[src/rtl/imem_pkg.sv]
// Shared types and constants for the instruction-memory arbiter.
//   NOP_INSN    : instruction returned to fetch on an error response.
//   owner_e     : which requester owns the response in flight.
//   arb_state_e : arbiter phase (boot, normal run, loader lock).
//   addr_err()  : misaligned or out-of-range byte address check.
package imem_pkg;

  localparam logic [31:0] NOP_INSN = 32'h00000013;

  typedef enum logic [1:0] {
    NONE = 2'd0,
    IF   = 2'd1,
    LD   = 2'd2
  } owner_e;

  typedef enum logic [1:0] {
    BOOT = 2'd0,
    RUN  = 2'd1,
    LOCK = 2'd2
  } arb_state_e;

  function automatic logic addr_err(input logic [31:0] addr, input logic [31:0] size);
    return (addr[1:0] != 2'b00) || (addr >= size);
  endfunction

endpackage

[src/rtl/imem_rr_arb2.sv]
// Two-input round-robin arbiter with a per-requester enable mask.
//   clk_i, rst_i : clock, asynchronous active-high reset
//   req_i[1:0]   : requests (bit 0 = fetch, bit 1 = loader)
//   mask_i[1:0]  : per-requester enable; a masked request is never granted
//   gnt_o[1:0]   : one-hot (or zero) grant, combinational
// The last winner is remembered; on contention the other requester wins.
// After reset the loader counts as last winner, so fetch wins the first tie.
module imem_rr_arb2 (
  input  logic       clk_i,
  input  logic       rst_i,
  input  logic [1:0] req_i,
  input  logic [1:0] mask_i,
  output logic [1:0] gnt_o
);

  logic       last_ld_q;
  logic       last_ld_d;
  logic [1:0] req_m;

  always_comb begin
    req_m = req_i & mask_i;
    gnt_o = req_m;
    if (req_m == 2'b11) begin
      gnt_o = last_ld_q ? 2'b01 : 2'b10;
    end
    last_ld_d = last_ld_q;
    if (gnt_o[1]) begin
      last_ld_d = 1'b1;
    end else if (gnt_o[0]) begin
      last_ld_d = 1'b0;
    end
  end

  always_ff @(posedge clk_i or posedge rst_i) begin
    if (rst_i) begin
      last_ld_q <= 1'b1;
    end else begin
      last_ld_q <= last_ld_d;
    end
  end

endmodule

[src/rtl/imem_arbiter.sv]
// Single-port instruction memory arbiter between CPU fetch (read-only) and
// the boot/debug loader (read/write).
//   i_clk, i_rst          : clock, asynchronous active-high reset
//   i_boot_release        : pulse that ends the boot phase (fetch blocked in boot)
//   i_if_*  / o_if_*      : fetch request/grant and 1-cycle response
//   i_ld_*  / o_ld_*      : loader request/grant (with bus lock) and response
//   o_mem_*, i_mem_rdata  : memory array port, read data one cycle after enable
// Optional build macro IMEM_ARB_STATS_EN adds o_stat_conflicts (contended
// cycles) and o_stat_errs (error responses), both saturating.
module imem_arbiter
  import imem_pkg::*;
#(
  parameter int SIZE = 512,
  parameter int AW   = $clog2(SIZE)
) (
  input  logic          i_clk,
  input  logic          i_rst,
  input  logic          i_boot_release,
  input  logic          i_if_req,
  input  logic [31:0]   i_if_addr,
  output logic          o_if_gnt,
  output logic          o_if_rvalid,
  output logic [31:0]   o_if_rdata,
  output logic          o_if_err,
  input  logic          i_ld_req,
  input  logic          i_ld_we,
  input  logic          i_ld_lock,
  input  logic [31:0]   i_ld_addr,
  input  logic [31:0]   i_ld_wdata,
  input  logic [3:0]    i_ld_be,
  output logic          o_ld_gnt,
  output logic          o_ld_rvalid,
  output logic [31:0]   o_ld_rdata,
  output logic          o_ld_err,
  output logic          o_mem_en,
  output logic [3:0]    o_mem_be,
  output logic [AW-1:0] o_mem_addr,
  output logic [31:0]   o_mem_wdata,
  input  logic [31:0]   i_mem_rdata
`ifdef IMEM_ARB_STATS_EN
  ,
  output logic [31:0]   o_stat_conflicts,
  output logic [15:0]   o_stat_errs
`endif
);

  arb_state_e state_q, state_d;
  owner_e     resp_owner_q, resp_owner_d;
  logic       resp_err_q, resp_err_d;
  logic       resp_wr_q, resp_wr_d;

  logic [1:0] req;
  logic [1:0] mask;
  logic [1:0] gnt;
  logic       if_err;
  logic       ld_err;

  // Grants are suppressed while reset is held so every output reads 0.
  assign req  = {i_ld_req, i_if_req};
  assign mask = {!i_rst, !i_rst && (state_q == RUN)};

  imem_rr_arb2 u_arb (
    .clk_i  (i_clk),
    .rst_i  (i_rst),
    .req_i  (req),
    .mask_i (mask),
    .gnt_o  (gnt)
  );

  assign o_if_gnt = gnt[0];
  assign o_ld_gnt = gnt[1];
  assign if_err   = addr_err(i_if_addr, 32'(SIZE));
  assign ld_err   = addr_err(i_ld_addr, 32'(SIZE));

  // State register
  always_ff @(posedge i_clk or posedge i_rst) begin
    if (i_rst) begin
      state_q <= BOOT;
    end else begin
      state_q <= state_d;
    end
  end

  // Next-state logic; a locked loader grant coinciding with boot release
  // goes straight to LOCK.
  always_comb begin
    state_d = state_q;
    case (state_q)
      BOOT: if (i_boot_release) state_d = (gnt[1] && i_ld_lock) ? LOCK : RUN;
      RUN:  if (gnt[1] && i_ld_lock) state_d = LOCK;
      LOCK: if ((gnt[1] && !i_ld_lock) || (!i_ld_req && !i_ld_lock)) state_d = RUN;
      default: state_d = BOOT;
    endcase
  end

  // Memory drive in the grant cycle; erroneous accesses are granted but
  // never reach the array.
  always_comb begin
    o_mem_en    = 1'b0;
    o_mem_be    = 4'b0000;
    o_mem_addr  = '0;
    o_mem_wdata = 32'h0;
    if (gnt[1]) begin
      o_mem_en    = !ld_err;
      o_mem_addr  = i_ld_addr[AW-1:0];
      o_mem_be    = (i_ld_we && !ld_err) ? i_ld_be : 4'b0000;
      o_mem_wdata = i_ld_wdata;
    end else if (gnt[0]) begin
      o_mem_en    = !if_err;
      o_mem_addr  = i_if_addr[AW-1:0];
      o_mem_wdata = i_ld_wdata;
    end
  end

  // Response tracking: one entry, owner of the access granted last cycle.
  always_comb begin
    resp_owner_d = gnt[1] ? LD : (gnt[0] ? IF : NONE);
    resp_err_d   = gnt[1] ? ld_err : if_err;
    resp_wr_d    = gnt[1] && i_ld_we;
  end

  always_ff @(posedge i_clk or posedge i_rst) begin
    if (i_rst) begin
      resp_owner_q <= NONE;
      resp_err_q   <= 1'b0;
      resp_wr_q    <= 1'b0;
    end else begin
      resp_owner_q <= resp_owner_d;
      resp_err_q   <= resp_err_d;
      resp_wr_q    <= resp_wr_d;
    end
  end

  always_comb begin
    o_if_rvalid = 1'b0;
    o_if_err    = 1'b0;
    o_if_rdata  = 32'h0;
    o_ld_rvalid = 1'b0;
    o_ld_err    = 1'b0;
    o_ld_rdata  = 32'h0;
    case (resp_owner_q)
      IF: begin
        o_if_rvalid = 1'b1;
        o_if_err    = resp_err_q;
        o_if_rdata  = resp_err_q ? NOP_INSN : i_mem_rdata;
      end
      LD: begin
        o_ld_rvalid = 1'b1;
        o_ld_err    = resp_err_q;
        o_ld_rdata  = (resp_err_q || resp_wr_q) ? 32'h0 : i_mem_rdata;
      end
      default: ;
    endcase
  end

`ifdef IMEM_ARB_STATS_EN
  logic [31:0] conflicts_q;
  logic [15:0] errs_q;

  always_ff @(posedge i_clk or posedge i_rst) begin
    if (i_rst) begin
      conflicts_q <= 32'h0;
      errs_q      <= 16'h0;
    end else begin
      // Both requesting always means exactly one is denied.
      if (i_if_req && i_ld_req && (conflicts_q != 32'hFFFF_FFFF)) begin
        conflicts_q <= conflicts_q + 32'd1;
      end
      if ((resp_owner_q != NONE) && resp_err_q && (errs_q != 16'hFFFF)) begin
        errs_q <= errs_q + 16'd1;
      end
    end
  end

  assign o_stat_conflicts = conflicts_q;
  assign o_stat_errs      = errs_q;
`endif

endmodule

[config.mk]
export PLATFORM = ihp-sg13g2
export DESIGN_NAME = imem_arbiter
export DESIGN_NICKNAME = d
export VERILOG_FILES = /design/src/rtl/imem_pkg.sv /design/src/rtl/imem_rr_arb2.sv /design/src/rtl/imem_arbiter.sv
export SDC_FILE = /design/constraint.sdc
export NUM_CORES = 1
export LEC_CHECK = 0
export BUFFER_PORTS_ARGS = -buffer_cell sg13g2_buf_2
export CAP_MARGIN = 20
export CORE_AREA = 20 20 110 113
export DETAILED_ROUTE_END_ITERATION = 8
export DIE_AREA = 0 0 130 133
export HOLD_SLACK_MARGIN = 0.05
export PLACE_DENSITY = 0.87
export SLEW_MARGIN = 20
export SYNTH_ARGS = -nofsm -noshare
export SYNTH_HDL_FRONTEND = slang
export SYNTH_SLANG_ARGS = --single-unit
[constraint.sdc]
create_clock -name i_clk -period 1 [get_ports i_clk]
set_input_delay 0.05 -clock i_clk [delete_from_list [all_inputs] [get_ports i_clk]]
set_output_delay 0.05 -clock i_clk [all_outputs]
set_load 0.01 [all_outputs]
[ihp-sg13g2_excerpts/config.mk]
# Some lines of ihp-sg13g2/config.mk
# A value set with ?= is a default, which the design's own settings replace.
export DONT_USE_CELLS += \
sg13g2_lgcp_1 \
sg13g2_sighold \
sg13g2_slgcp_1 \
sg13g2_dfrbp_2
export MIN_ROUTING_LAYER    ?= Metal2
export MAX_ROUTING_LAYER    ?= Metal5
[ihp-sg13g2_excerpts/tech.lef]
# Some lines of ihp-sg13g2/lef/sg13g2_tech.lef
LAYER Metal1
  TYPE ROUTING ;
  DIRECTION HORIZONTAL ;
  PITCH 0.42 ;
  WIDTH 0.16 ;
END Metal1
LAYER Metal2
  TYPE ROUTING ;
  DIRECTION VERTICAL ;
  PITCH 0.48 ;
  WIDTH 0.20 ;
END Metal2
LAYER Metal3
  TYPE ROUTING ;
  DIRECTION HORIZONTAL ;
  PITCH 0.42 ;
  WIDTH 0.20 ;
END Metal3
LAYER Metal4
  TYPE ROUTING ;
  DIRECTION VERTICAL ;
  PITCH 0.48 ;
  WIDTH 0.20 ;
END Metal4
LAYER Metal5
  TYPE ROUTING ;
  DIRECTION HORIZONTAL ;
  PITCH 0.42 ;
  WIDTH 0.20 ;
END Metal5
# Some lines of ihp-sg13g2/lef/sg13g2_stdcell.lef
SITE CoreSite
  CLASS CORE ;
  SIZE 0.48 BY 3.78 ;
END CoreSite
[ihp-sg13g2_excerpts/setRC.tcl]
# Some lines of ihp-sg13g2/setRC.tcl
# Resistance in kohm and capacitance in pF, per um of wire. Final timing uses extracted values instead.
set_layer_rc -layer Metal2 -resistance 2.53519E-03 -capacitance 1.69121E-04
set_layer_rc -layer Metal3 -resistance 1.54329E-03 -capacitance 1.82832E-04
set_layer_rc -layer Metal4 -resistance 6.31424E-04 -capacitance 1.66454E-04
set_layer_rc -layer Metal5 -resistance 6.84051E-04 -capacitance 8.57431E-05
set_wire_rc -signal -resistance 2.07259E-03 -capacitance 1.73072E-04
set_wire_rc -clock -resistance 2.48603E-03 -capacitance 1.44812E-04
[ihp-sg13g2_excerpts/cells.lib]
/* Excerpt of the cell library that the flow read, with its values unchanged. Cells: for some kinds
   of gate, the type with the most total area after synthesis of run 1. Some cells of the worst
   setup path after synthesis of run 1 are included. Some of that path's arcs have their delay
   table, with only the index points near the path's slews and loads. Where several tables fit an
   arc's edges, the slowest sets its delay; tables that set no delay on this path are left out.
   Everything else is left out. */
/* ihp-sg13g2/lib/sg13g2_stdcell_typ_1p20V_25C.lib */
library (sg13g2_stdcell_typ_1p20V_25C) {
  delay_model : table_lookup;
  capacitive_load_unit (1,pf);
  leakage_power_unit : "1pW";
  time_unit : "1ns";
  voltage_unit : "1V";
  nom_temperature : 25;
  nom_voltage : 1.2;
  operating_conditions (sg13g2_stdcell_typ_1p20V_25C) {
    process : 1;
    temperature : 25;
    voltage : 1.2;
  }
  lu_table_template (TIMING_DELAY_7x7ds1) {
    variable_1 : input_net_transition;
    variable_2 : total_output_net_capacitance;
  }
  cell (sg13g2_a221oi_1) {
    area : 14.5152;
    pin (Y) {
      direction : "output";
      function : "!((A1*A2)+(B1*B2)+C1)";
      timing () {
        related_pin : "B1";
        timing_sense : negative_unate;
        timing_type : combinational;
        when : "(A1 * !A2 * B2 * !C1)";
        cell_rise (TIMING_DELAY_7x7ds1) {
          index_1 ("0.0186, 0.0966");
          index_2 ("0.001, 0.0234");
          values ( \
            "0.0954356, 0.296232", \
            "0.122105, 0.32595" \
          );
        }
      }
    }
    pin (A1) {
      direction : "input";
      capacitance : 0.00296655;
    }
    pin (A2) {
      direction : "input";
      capacitance : 0.00300247;
    }
    pin (B1) {
      direction : "input";
      capacitance : 0.00292453;
    }
    pin (B2) {
      direction : "input";
      capacitance : 0.00302059;
    }
    pin (C1) {
      direction : "input";
      capacitance : 0.0028559;
    }
  }
  cell (sg13g2_and2_1) {
    area : 9.072;
    cell_leakage_power : 137.61;
    pin (X) {
      direction : "output";
      function : "(A*B)";
    }
    pin (A) {
      direction : "input";
      capacitance : 0.00254256;
    }
    pin (B) {
      direction : "input";
      capacitance : 0.00253612;
    }
  }
  cell (sg13g2_buf_4) {
    area : 14.5152;
    pin (X) {
      direction : "output";
      function : "A";
      timing () {
        related_pin : "A";
        timing_sense : positive_unate;
        timing_type : combinational;
        cell_rise (TIMING_DELAY_7x7ds1) {
          index_1 ("0.0186, 0.0966");
          index_2 ("0.001, 0.0936, 0.156");
          values ( \
            "0.0708627, 0.146472, 0.190494", \
            "0.112562, 0.189354, 0.233147" \
          );
        }
      }
    }
    pin (A) {
      direction : "input";
      capacitance : 0.00370215;
    }
  }
  cell (sg13g2_buf_8) {
    area : 23.5872;
    cell_leakage_power : 692.69;
    pin (X) {
      direction : "output";
      function : "A";
    }
    pin (A) {
      direction : "input";
      capacitance : 0.00856578;
    }
  }
  cell (sg13g2_dfrbpq_1) {
    area : 48.9888;
    cell_leakage_power : 510.516;
    pin (Q) {
      direction : "output";
      function : "IQ";
      timing () {
        related_pin : "CLK";
        timing_sense : non_unate;
        timing_type : rising_edge;
        cell_fall (TIMING_DELAY_7x7ds1) {
          index_1 ("0.0186, 0.0966, 0.174");
          index_2 ("0.001, 0.0234");
          values ( \
            "0.154285, 0.209118", \
            "0.191894, 0.246853", \
            "0.217177, 0.272107" \
          );
        }
      }
    }
    pin (CLK) {
      direction : "input";
      capacitance : 0.00276968;
    }
    pin (D) {
      direction : "input";
      capacitance : 0.00141962;
    }
    pin (RESET_B) {
      direction : "input";
      capacitance : 0.00508666;
    }
    ff (IQ,IQN) {
      clear : "RESET_B'";
      clocked_on : "CLK";
      next_state : "D";
    }
  }
  cell (sg13g2_nand3b_1) {
    area : 12.7008;
    pin (Y) {
      direction : "output";
      function : "!(!A_N*B*C)";
      timing () {
        related_pin : "A_N";
        timing_sense : positive_unate;
        timing_type : combinational;
        cell_fall (TIMING_DELAY_7x7ds1) {
          index_1 ("0.0186, 0.0966, 0.174");
          index_2 ("0.001, 0.0234");
          values ( \
            "0.0761481, 0.214057", \
            "0.107709, 0.245637", \
            "0.127132, 0.265134" \
          );
        }
      }
    }
    pin (A_N) {
      direction : "input";
      capacitance : 0.00222256;
    }
    pin (B) {
      direction : "input";
      capacitance : 0.00297309;
    }
    pin (C) {
      direction : "input";
      capacitance : 0.00298984;
    }
  }
  cell (sg13g2_o21ai_1) {
    area : 9.072;
    cell_leakage_power : 126.64;
    pin (Y) {
      direction : "output";
      function : "!((A1+A2)*B1)";
      timing () {
        related_pin : "A2";
        timing_sense : negative_unate;
        timing_type : combinational;
        cell_rise (TIMING_DELAY_7x7ds1) {
          index_1 ("0.0186, 0.0966, 0.174, 0.3294");
          index_2 ("0.001, 0.0234");
          values ( \
            "0.0584838, 0.216364", \
            "0.0878974, 0.251992", \
            "0.108542, 0.286795", \
            "0.138326, 0.351492" \
          );
        }
      }
    }
    pin (A1) {
      direction : "input";
      capacitance : 0.00337155;
    }
    pin (A2) {
      direction : "input";
      capacitance : 0.0033406;
    }
    pin (B1) {
      direction : "input";
      capacitance : 0.00320963;
    }
  }
}
* The excerpt's cells in the synthesized netlist of run 1
Instances and area:
- and2_1 | count 100, area 907.2 µm²
- dfrbpq_1 | count 7, area 342.9 µm²
- o21ai_1 | count 11, area 99.8 µm²
- buf_8 | count 4, area 94.3 µm²
- a221oi_1 | count 1, area 14.5 µm²
- buf_4 | count 1, area 14.5 µm²
- nand3b_1 | count 1, area 12.7 µm²
- types not in the excerpt (15) | count 78, area 696.7 µm²
- total | count 203, area 2182.7 µm²

* Worst setup path after synthesis of run 1, arc by arc
No wires, ideal clock.
Launch: kind register to register, clock arrival at the launching flip-flop 0.0000 ns
Arc by arc:
- dfrbpq_1 | timing arc CLK->Q, transitions rise->fall, slew at the input 0.0000 ns, load capacitance 0.0162 pF, cell delay 0.1826 ns, output arrival 0.1826 ns
- nand3b_1 | timing arc A_N->Y, transitions fall->fall, slew at the input 0.0581 ns, load capacitance 0.0120 pF, cell delay 0.1598 ns, output arrival 0.3424 ns
- o21ai_1 | timing arc A2->Y, transitions fall->rise, slew at the input 0.1274 ns, load capacitance 0.0039 pF, cell delay 0.1178 ns, output arrival 0.4602 ns
- buf_4 | timing arc A->X, transitions rise->rise, slew at the input 0.0904 ns, load capacitance 0.0306 pF, cell delay 0.1338 ns, output arrival 0.5939 ns
- nand2b_1 | timing arc B->Y, transitions rise->fall, slew at the input 0.0496 ns, load capacitance 0.0029 pF, cell delay 0.0557 ns, output arrival 0.6496 ns
- a221oi_1 | timing arc B1->Y, transitions fall->rise, slew at the input 0.0353 ns, load capacitance 0.0014 pF, cell delay 0.1048 ns, output arrival 0.7544 ns
At the end point: data arrival time 0.7544 ns, required time 0.8623 ns, setup slack 0.1078 ns

==> results.yml, run 1 <==
pwr:
  power.share.clock_pct: 14.3
  combPwrFrac_pct: 50.5
  power_switching_mw: 0.337
  peakVddDrop_uv: 2950
  p_leak_nw: 230
  p_int_mw: 0.874
  power_frac_seq_pct: 35.3
  switching_share_pct: 27.8
  p_per_area_nw_per_um2: 250
routing:
  firstDrtPassIters: 4
  vias_per_cell: 4.61
  drtIter0Drc: 102
  wl_per_cell_um: 26.6
  routed_wl_mm: 12.9
  via_count: 2228
  drc: 0
  ant_nets: 0
global_routing:
  grt_pass1_wl_mm: 18.1
  antenna_found_initial: 0
  grt_usage_pct: 9.76
  grt_pass1_vias: 2365
  grt_max_degree: 9
  grt-ovfl-total: 0
timing:
  skew_ps: 0.679
  drv_fanout: 0
  fin_crit_ps: 1080
  worst_pin_slew_ps: 184
  setup_slack_ps: -81.8
  rsz0062_at_grt: "true"
  timing.final.hold_violations: 0
  slew_viol_final: 0
  setup_viol_count_final: 44
  relSlewSlack_pct: 92.7
  max_freq_mhz: 924
  whs_ps: 60.3
  fin_crit_sh_pct: 108
finish:
  final_nets: 623
  synthToLayoutAreaGrowth_pct: 122
  finish.utilization_pct: 62.1
  drive_gt1_share_pct: 61.5
  antenna_cells: 0
  n_fill_cell: 451
  layout_common_cells: "buf_2 (263), and2_1 (99), buf_1 (15)"
  layout.cells.most_common: "buf_2"
cts:
  cts_root_buf: "buf_4"
  cts.clk_slew.worst_paths_ps: 30
  insertion_delay_ps: 160
  cts_buffers: 3
  cts_tree: "done"
  clock_sinks: 7
  cts_max_level: 1
  clockBufferDepth: 2
setup_path:
  crit_path_end_kind: "output port"
  cp-start-kind: "flip-flop"
  regToRegSetupSlack_ps: 30
  crit_end: "o_mem_wdata[6]"
  rr_startpoint: "state_q[1]$_DFFE_PP0P_"
  cp.required_ps: 950
  reg2reg_depth: 6
  crit_arrival_ps: 1030
  crit_fanout: 8
  critical_path_class: "flip-flop to output port"
  reg2reg_to: "state_q[0]$_DFFE_PP0P_"
  startpoint: "state_q[1]$_DFFE_PP0P_"
synth:
  ys_seq_area_share_pct: 15.7
  avgSynthCellArea_um2: 10.8
  yosysWarnings: 1
  syn_inst: 203
  yosysUniqueCellTypes: 22
  netlist_area_um2: 2180
  synth_seq_cells: 7
  syn-num-nets: 342
floorplan:
  die-width_um: 130
  fp.coreArea_um2: 7800
  start_util_pct: 28.0
  rows: 23
  taps: 0
  fp.dieH_um: 133
  io_pins: 255
  dieArea_um2: 17300
place:
  dp_hpwl_mm: 11.7
  pre_cts_ws_ps: 42.8
  port_buffers: 254
  place.gp.congestion: 0.663
hold_path:
  hold_class: "input pin to flip-flop"
run:
  max_cap_viol_count: 0
status:
  violations: "negative setup slack"
  outcome: "complete, but fails checks"
## how the worst min path moves through the flow
stage	from	to	slack (ps)	cells after the start
after global routing	i_ld_lock	state_q[0]$_DFFE_PP0P_	70	2
final	i_ld_lock	state_q[0]$_DFFE_PP0P_	60	2
after global placement	i_ld_lock	state_q[0]$_DFFE_PP0P_	220	2
after CTS	i_ld_lock	state_q[0]$_DFFE_PP0P_	60	2
after detailed placement	i_ld_lock	state_q[0]$_DFFE_PP0P_	230	2
after floorplan	i_ld_lock	state_q[0]$_DFFE_PP0P_	130	1
## critical path, stage by stage (launching register included)
cell and delay, ps:
dfrbpq_1 180, nand3b_1 120, buf_2 110, a21oi_2 130, buf_4 150, and2_1 100
buf_2 90
## cell usage after synthesis
library cell	number	area, um^2
nor3_1	5	45.4
nor4_1	7	76.2
a21oi_1	3	27.2
nand2b_1	4	36.3
a221oi_1	1	14.5
buf_8	4	94.3
nor2_1	13	94.3
nor2b_1	3	27.2
inv_1	14	76.2
nand2_1	9	65.3
buf_1	2	14.5
nand3b_1	1	12.7
a21oi_2	1	14.5
buf_4	1	14.5
nand3_1	2	18.1
buf_2	6	54.4
o21ai_1	11	99.8
nor4_2	4	87.1
dfrbpq_1	7	343
and2_1	100	907
a21o_1	3	38.1
nand4_1	2	21.8
## flip-flops by register name, indices dropped and copies added, names as in the netlist
register	count
resp_wr_q	1
state_q	2
u_arb.last_ld_q	1
resp_err_q	1
resp_owner_q	2
## per-stage QoR
step | setup TNS, ps | instances | power [mW] | cell area (um^2)
global route | -6690 | 483 | 1.28 | 4850
detailed placement | 0 | 470 | 0.978 | 4520
finish | -2220 | 483 | 1.21 | 4850
floorplan | 0 | 203 | 0.646 | 2180
CTS | -2540 | 480 | 1.20 | 4730
global placement | 0 | 470 | 0.962 | 4520
## cell type report
| type | count | area (um^2) | share of cell area, % |
|---|---|---|---|
| repair buffers | 289 | 2740 | 56.4 |
| multi-input cells | 169 | 1640 | 33.8 |
| flip-flops and latches | 7 | 343 | 7.07 |
| inverters | 14 | 81.6 | 1.68 |
| clock buffers | 3 | 43.5 | 0.898 |
| clock inverters | 1 | 5.44 | 0.112 |
## cells by family (layout without fill, tap and decap cells)
group                  Yosys count  after routing  synth area share [%]
flip-flops                       7              7                  15.7
buffers and inverters           27            307                  11.6
AO/OA/AOI/OAI                   19             19                  8.89
AND/OR/NAND/NOR                150            150                  63.8
## metal layers
layer   GRT usage (%)  up-vias  part of all wire, %  wire [um]
Metal1              -     1206                    -          -
Metal2           23.8      986                   51       6600
Metal3           16.3       36                   47       6040
Metal4              0        0                  1.7        217
Metal5              0        -                    0          0
## power groups by stage
stage	Combinational, mW	Sequential (mW)	Clock (mW)
floorplan	0.214	0.432	0
global placement	0.533	0.429	0
finish	0.611	0.427	0.173
global route	0.663	0.429	0.193
detailed placement	0.548	0.430	0
CTS	0.593	0.427	0.178
## timing repair
item / 4_1_cts / 5_1_grt
gates resized for setup: 29 / 17
hold buffers: 0 / 0
pin swaps: 20 / 30
setup buffers: 6 / 3
endpoints found under the setup margin: 95 / 103
Note: power is estimated with default switching activity, not from simulation.
==> run 2, diff against run 1 <==
==> constraint.sdc (replaced) <==
create_clock -name i_clk -period 1 [get_ports i_clk]
set_input_delay 0.2 -clock i_clk [delete_from_list [all_inputs] [get_ports i_clk]]
set_output_delay 0.2 -clock i_clk [all_outputs]
set_load 0.01 [all_outputs]
==> run 2 against run 1 <==
  * The run still ends with negative setup slack unresolved
  * Hold slack gained 140 ps
  * Die area is the same
  * Critical path depth grew 1
  * Sequential share of layout area shrank 0.74 points
  * Highest routed layer unchanged
  * Largest power group unchanged
  * Via count grew 16%
  * Setup slack lost 250 ps
  * Critical path type unchanged
==> results.yml, run 2 (synthesis results as in run 1) <==
setup_path:
  rr_startpoint: "state_q[1]$_DFFE_PP0P_"
  crit_top_cell: "buf_2"
  crit_path_end_kind: "output port"
  cp-start-kind: "flip-flop"
  startpoint: "state_q[1]$_DFFE_PP0P_"
  crit_arrival_ps: 1130
  critical_path_class: "flip-flop to output port"
  cp.required_ps: 800
  crit_path_max_incr_delay_ps: 180
  crit_slowest_cell: "dfrbpq_1"
  crit_fanout: 4
  crit_chain: "nand3b_1 -> o21ai_1 -> buf_2 -> nor4_2 -> buf_1 -> and2_1 -> buf_2"
  reg2reg_depth: 7
global_routing:
  grt_pass1_wl_mm: 20.4
  grt_pass1_vias: 2387
  grt-ovfl-total: 0
  antenna_found_initial: 0
  grt_use_metal3_pct: 18.6
  grt_max_degree: 9
  groute.layer.metal2.usage_pct: 26.8
  grt_usage_pct: 11.1
  grt.busiest_layer: "Metal2"
  metal4_usage_pct: 0
timing:
  setup_viol_count_final: 110
  drv_fanout: 0
  skew_ps: 2.32
  max_freq_mhz: 750
  worst_pin_slew_ps: 183
  timing.final.hold_violations: 0
  rsz0062_at_grt: "true"
  fin_crit_sh_pct: 133
  slew_viol_final: 0
  relSlewSlack_pct: 92.7
  fin_crit_ps: 1330
  setup_slack_ps: -333
pwr:
  peakVddDrop_uv: 9830
  p_leak_nw: 215
  combPwrFrac_pct: 54.1
  finalPower_mw: 1.32
  switching_share_pct: 28.4
  p_int_mw: 0.945
  p_per_area_nw_per_um2: 241
  power_switching_mw: 0.375
  power_frac_seq_pct: 32.7
  power.share.clock_pct: 13.2
cts:
  cts_max_level: 1
  insertion_delay_ps: 160
  cts.clk_slew.worst_paths_ps: 30
  clockBufferDepth: 2
  cts_root_buf: "buf_4"
  cts_hold_buf: 0
  clock_sinks: 7
  cts_tree: "done"
  cts_buffers: 3
floorplan:
  io_pins: 255
  die-width_um: 130
  start_util_pct: 28.0
  fp.dieH_um: 133
  taps: 0
  fp.coreArea_um2: 7800
  rows: 23
  dieArea_um2: 17300
finish:
  top_regs: "resp_owner_q (2), state_q (2)"
  synthToLayoutAreaGrowth_pct: 151
  n_fill_cell: 374
  antenna_cells: 0
  layout.cells.most_common: "buf_2"
  drive_gt1_share_pct: 61.6
  finish.utilization_pct: 70.1
  final_nets: 645
  layout_common_cells: "buf_2 (254), and2_1 (97), buf_1 (27)"
routing:
  wl_per_cell_um: 30.3
  ant_nets: 0
  routed_wl_mm: 15.3
  via_count: 2577
  drtIter0Drc: 122
  firstDrtPassIters: 4
  vias_per_cell: 5.10
  drc: 0
place:
  port_buffers: 254
  place.gp.congestion: 0.681
  dp_hpwl_mm: 12.2
hold_path:
  hold_class: "input pin to flip-flop"
  hp-start: "i_ld_lock"
  whs_path_depth: 2
status:
  outcome: "complete, but fails checks"
  violations: "negative setup slack"
run:
  max_cap_viol_count: 0
==> run 2: cell count changes in the layout (fill, tap and decap cells not counted), moves of 4 or more <==
cell     previous run  this run
nand2_1             0         4
buf_1              15        27
buf_8               9        24
buf_16              0         6
nand2_2             9         5
buf_2             263       254
==> run 2: path summary, 6_finish.rpt <==
check,end,slack [ps]
min in group asynchronous,state_q[0]$_DFFE_PP0P_,520
setup reg to reg,state_q[0]$_DFFE_PP0P_,-60
setup / recovery,o_mem_be[0],-330
max in group asynchronous,resp_owner_q[1]$_DFF_PP0_,450
hold / removal,state_q[0]$_DFFE_PP0P_,200
hold reg to reg,u_arb.last_ld_q$_DFFE_PP1P_,320
==> run 2: through the flow <==
stage | hold slack (ps) | std cells | setup slack [ps] | setup TNS (ps) | cell area, um^2
floorplan | 284 | 203 | 11.6 | 0 | 2180
global placement | 303 | 485 | -156 | -6330 | 4670
detailed placement | 309 | 485 | -218 | -8340 | 4670
CTS | 204 | 507 | -241 | -16290 | 5340
global route | 200 | 505 | -419 | -25980 | 5470
finish | 202 | 505 | -333 | -18900 | 5470
==> run 2: layout make-up <==
type	instances	area, um^2	area share (%)
inverter	14	90.7	1.66
clock inverter	1	5.44	0.0995
timing repair buffer	311	3340	61.0
sequential	7	347	6.33
multi-input combinational	169	1650	30.1
clock buffer	3	43.5	0.796
==> run 2: layer usage <==
metal	share of wire [%]	routed length [um]	vias up
Metal5	0	0	-
Metal4	2.9	438	0
Metal3	49	7440	94
Metal2	48	7410	1230
Metal1	-	-	1253
==> run 2: timing repair <==
item / in CTS / in global routing
endpoints found under the setup margin: 111 / 120
pin swaps: 70 / 19
setup buffers: 19 / 6
resized for setup: 53 / 24
==> run 2: power by group through the flow <==
stage / clock network, mW / registers (mW) / logic (mW)
2_1_floorplan: 0 / 0.432 / 0.214
3_3_place_gp: 0 / 0.429 / 0.556
3_5_place_dp: 0 / 0.429 / 0.572
4_1_cts: 0.177 / 0.427 / 0.671
5_1_grt: 0.186 / 0.434 / 0.759
6_report: 0.174 / 0.431 / 0.715
==> run 2: worst max-delay path, delay by kind of cell (launching register included) <==
kind	cells	cell delay, ps
flops	1	180
simple gates	3	390
compound gates	1	70
buf+inv	3	330
==> run 3, diff against run 2 <==
--- a/config.mk
+++ b/config.mk
@@ -7,11 +7,11 @@
 export LEC_CHECK = 0
 export BUFFER_PORTS_ARGS = -buffer_cell sg13g2_buf_2
 export CAP_MARGIN = 20
-export CORE_AREA = 20 20 110 113
+export CORE_AREA = 20 20 108 111
 export DETAILED_ROUTE_END_ITERATION = 8
-export DIE_AREA = 0 0 130 133
+export DIE_AREA = 0 0 128 131
 export HOLD_SLACK_MARGIN = 0.05
-export PLACE_DENSITY = 0.87
+export PLACE_DENSITY = 0.9
 export SLEW_MARGIN = 20
 export SYNTH_ARGS = -nofsm -noshare
 export SYNTH_HDL_FRONTEND = slang
==> run 3 against run 2 <==
  * The flow still finishes with violations (negative setup slack)
  * Clock skew barely moved
  * Clock power rose by 6%
  * Maximum frequency is 2.8% higher
  * Core utilization is 2.1 points higher
  * Combinational power decreased by 1%
  * Die area fell by 3.0%
  * Non-clock buffer count up 3
  * Critical path depth unchanged
  * Setup slack better by 36 ps
  * Count of clock-buffer cells in the layout is the same
  * Wire length fell by 6.7%
  * Sequential share of layout area fell by 0.11 points
  * Largest power group unchanged
==> results.yml, run 3 (synthesis results as in run 1) <==
status:
  outcome: "complete, but fails checks"
  violations: "negative setup slack"
timing:
  fin_crit_sh_pct: 130
  drv_fanout: 0
  relSlewSlack_pct: 92.1
  slew_viol_final: 0
  rsz0062_at_grt: "true"
  worst_pin_slew_ps: 199
  fin_crit_ps: 1300
  setup_slack_ps: -297
  setup_viol_count_final: 112
  fin_tns_setup_ps: -20550
  skew_ps: 2.36
  max_freq_mhz: 771
  whs_ps: 197
  timing.final.hold_violations: 0
setup_path:
  cp-start-kind: "flip-flop"
  cp.required_ps: 800
  reg2reg_depth: 8
  crit_top_cell: "buf_2"
  rr_startpoint: "state_q[1]$_DFFE_PP0P_"
  critical_path_class: "flip-flop to output port"
  crit_path_end_kind: "output port"
  reg2reg_to: "state_q[0]$_DFFE_PP0P_"
  regToRegSetupSlack_ps: -160
  crit_path_max_incr_delay_ps: 190
  crit_fanout: 6
  crit_arrival_ps: 1100
  crit_slowest_cell: "dfrbpq_1"
  crit_chain: "nand3b_1 -> buf_2 -> a21oi_2 -> buf_2 -> buf_8 -> and2_1 -> buf_2"
hold_path:
  whs_path_depth: 2
  hp-start: "i_ld_lock"
  hold_class: "input pin to flip-flop"
  min_to: "state_q[0]$_DFFE_PP0P_"
global_routing:
  antenna_found_initial: 0
  grt-ovfl-total: 0
  grt_pass1_wl_mm: 18.7
  grt_usage_pct: 10.4
  grt_max_degree: 9
  grt_pass1_vias: 2372
cts:
  clockBufferDepth: 2
  cts.clk_slew.worst_paths_ps: 40
  clock_sinks: 7
  cts_max_level: 1
  insertion_delay_ps: 160
  cts_tree: "done"
  cts_root_buf: "buf_4"
  cts_buffers: 3
floorplan:
  io_pins: 255
  fp.dieH_um: 131
  fp.coreArea_um2: 7640
  taps: 0
  die-width_um: 128
  start_util_pct: 28.6
  dieArea_um2: 16800
  rows: 23
place:
  port_buffers: 254
  placed_cell_area_um2: 4650
  place_inst: 484
  place.gp.congestion: 0.645
  dp_hpwl_mm: 11.8
routing:
  vias_per_cell: 4.70
  routed_wl_mm: 14.3
  wl_per_cell_um: 28.1
  firstDrtPassIters: 4
  ant_nets: 0
  drtIter0Drc: 127
  via_count: 2387
  drc: 0
finish:
  drive_gt1_share_pct: 61.4
  top_regs: "resp_owner_q (2), state_q (2)"
  layout.cells.most_common: "buf_2"
  layout_common_cells: "buf_2 (258), and2_1 (98), buf_8 (25), buf_1 (25), inv_1 (13)"
  final_nets: 648
  post-route-cell-area_um2: 5510
  synthToLayoutAreaGrowth_pct: 152
  antenna_cells: 0
  n_fill_cell: 388
  final_cells: 508
run:
  max_cap_viol_count: 0
pwr:
  peakVddDrop_uv: 2920
  p_per_area_nw_per_um2: 240
  p_leak_nw: 197
-- run 3: how the worst max path moves through the flow --
stage,from,endpoint,cells past startpoint
2_1_floorplan,i_ld_addr[25],o_mem_be[0],4
3_3_place_gp,i_if_req,o_mem_addr[6],7
3_5_place_dp,i_ld_addr[16],o_mem_be[1],6
4_1_cts,state_q[1]$_DFFE_PP0P_,o_mem_be[1],7
5_1_grt,state_q[1]$_DFFE_PP0P_,o_mem_addr[8],7
6_report,state_q[1]$_DFFE_PP0P_,o_mem_wdata[30],7
-- run 3: routing by layer --
| layer | routed length [um] | GRT usage (%) | part of all wire (%) | vias to the layer above |
|---|---|---|---|---|
| Metal5 | 0 | 0 | 0 | - |
| Metal4 | 157 | 0 | 1.1 | 0 |
| Metal3 | 6760 | 17.1 | 47 | 47 |
| Metal2 | 7340 | 25.2 | 51 | 1082 |
| Metal1 | - | - | - | 1258 |
-- run 3: report_power, final --
part / internal (mW) / switching [mW] / total (mW)
combinational: 0.412 / 0.295 / 0.707
sequential: 0.416 / 0.0132 / 0.429
clock: 0.113 / 0.0712 / 0.184
-- run 3: area by class of cell --
cell class	instances	area [um^2]	share of cell area, %
Clock buffer	3	43.5	0.790
Clock inverter	1	5.44	0.0988
Inverter	14	94.3	1.71
Multi-Input combinational cell	169	1640	29.8
Sequential cell	7	343	6.22
Timing Repair Buffer	314	3380	61.4
-- run 3: per-stage QoR --
step           utilization [%]  worst slack [ps]  power (mW)
2_1_floorplan                -              11.6       0.646
3_3_place_gp              60.9              -170       0.976
6_report                  72.2              -297        1.32
5_1_grt                   72.2              -356        1.38
3_5_place_dp              60.9              -213       0.994
4_1_cts                   69.0              -262        1.28
-- run 3: critical path: cells and delay by family (launching register included) --
family | cells | cell delay [ps]
flops | 1 | 190
simple gates | 2 | 210
buf+inv | 4 | 410
compound gates | 1 | 130
-- run 3: what timing repair did --
| item | CTS | global route |
|---|---|---|
| pin swaps | 82 | 20 |
| resized for setup | 49 | 30 |
| hold buffers | 0 | 0 |
| setup buffers | 21 | 9 |
| setup endpoints to repair | 111 | 120 |
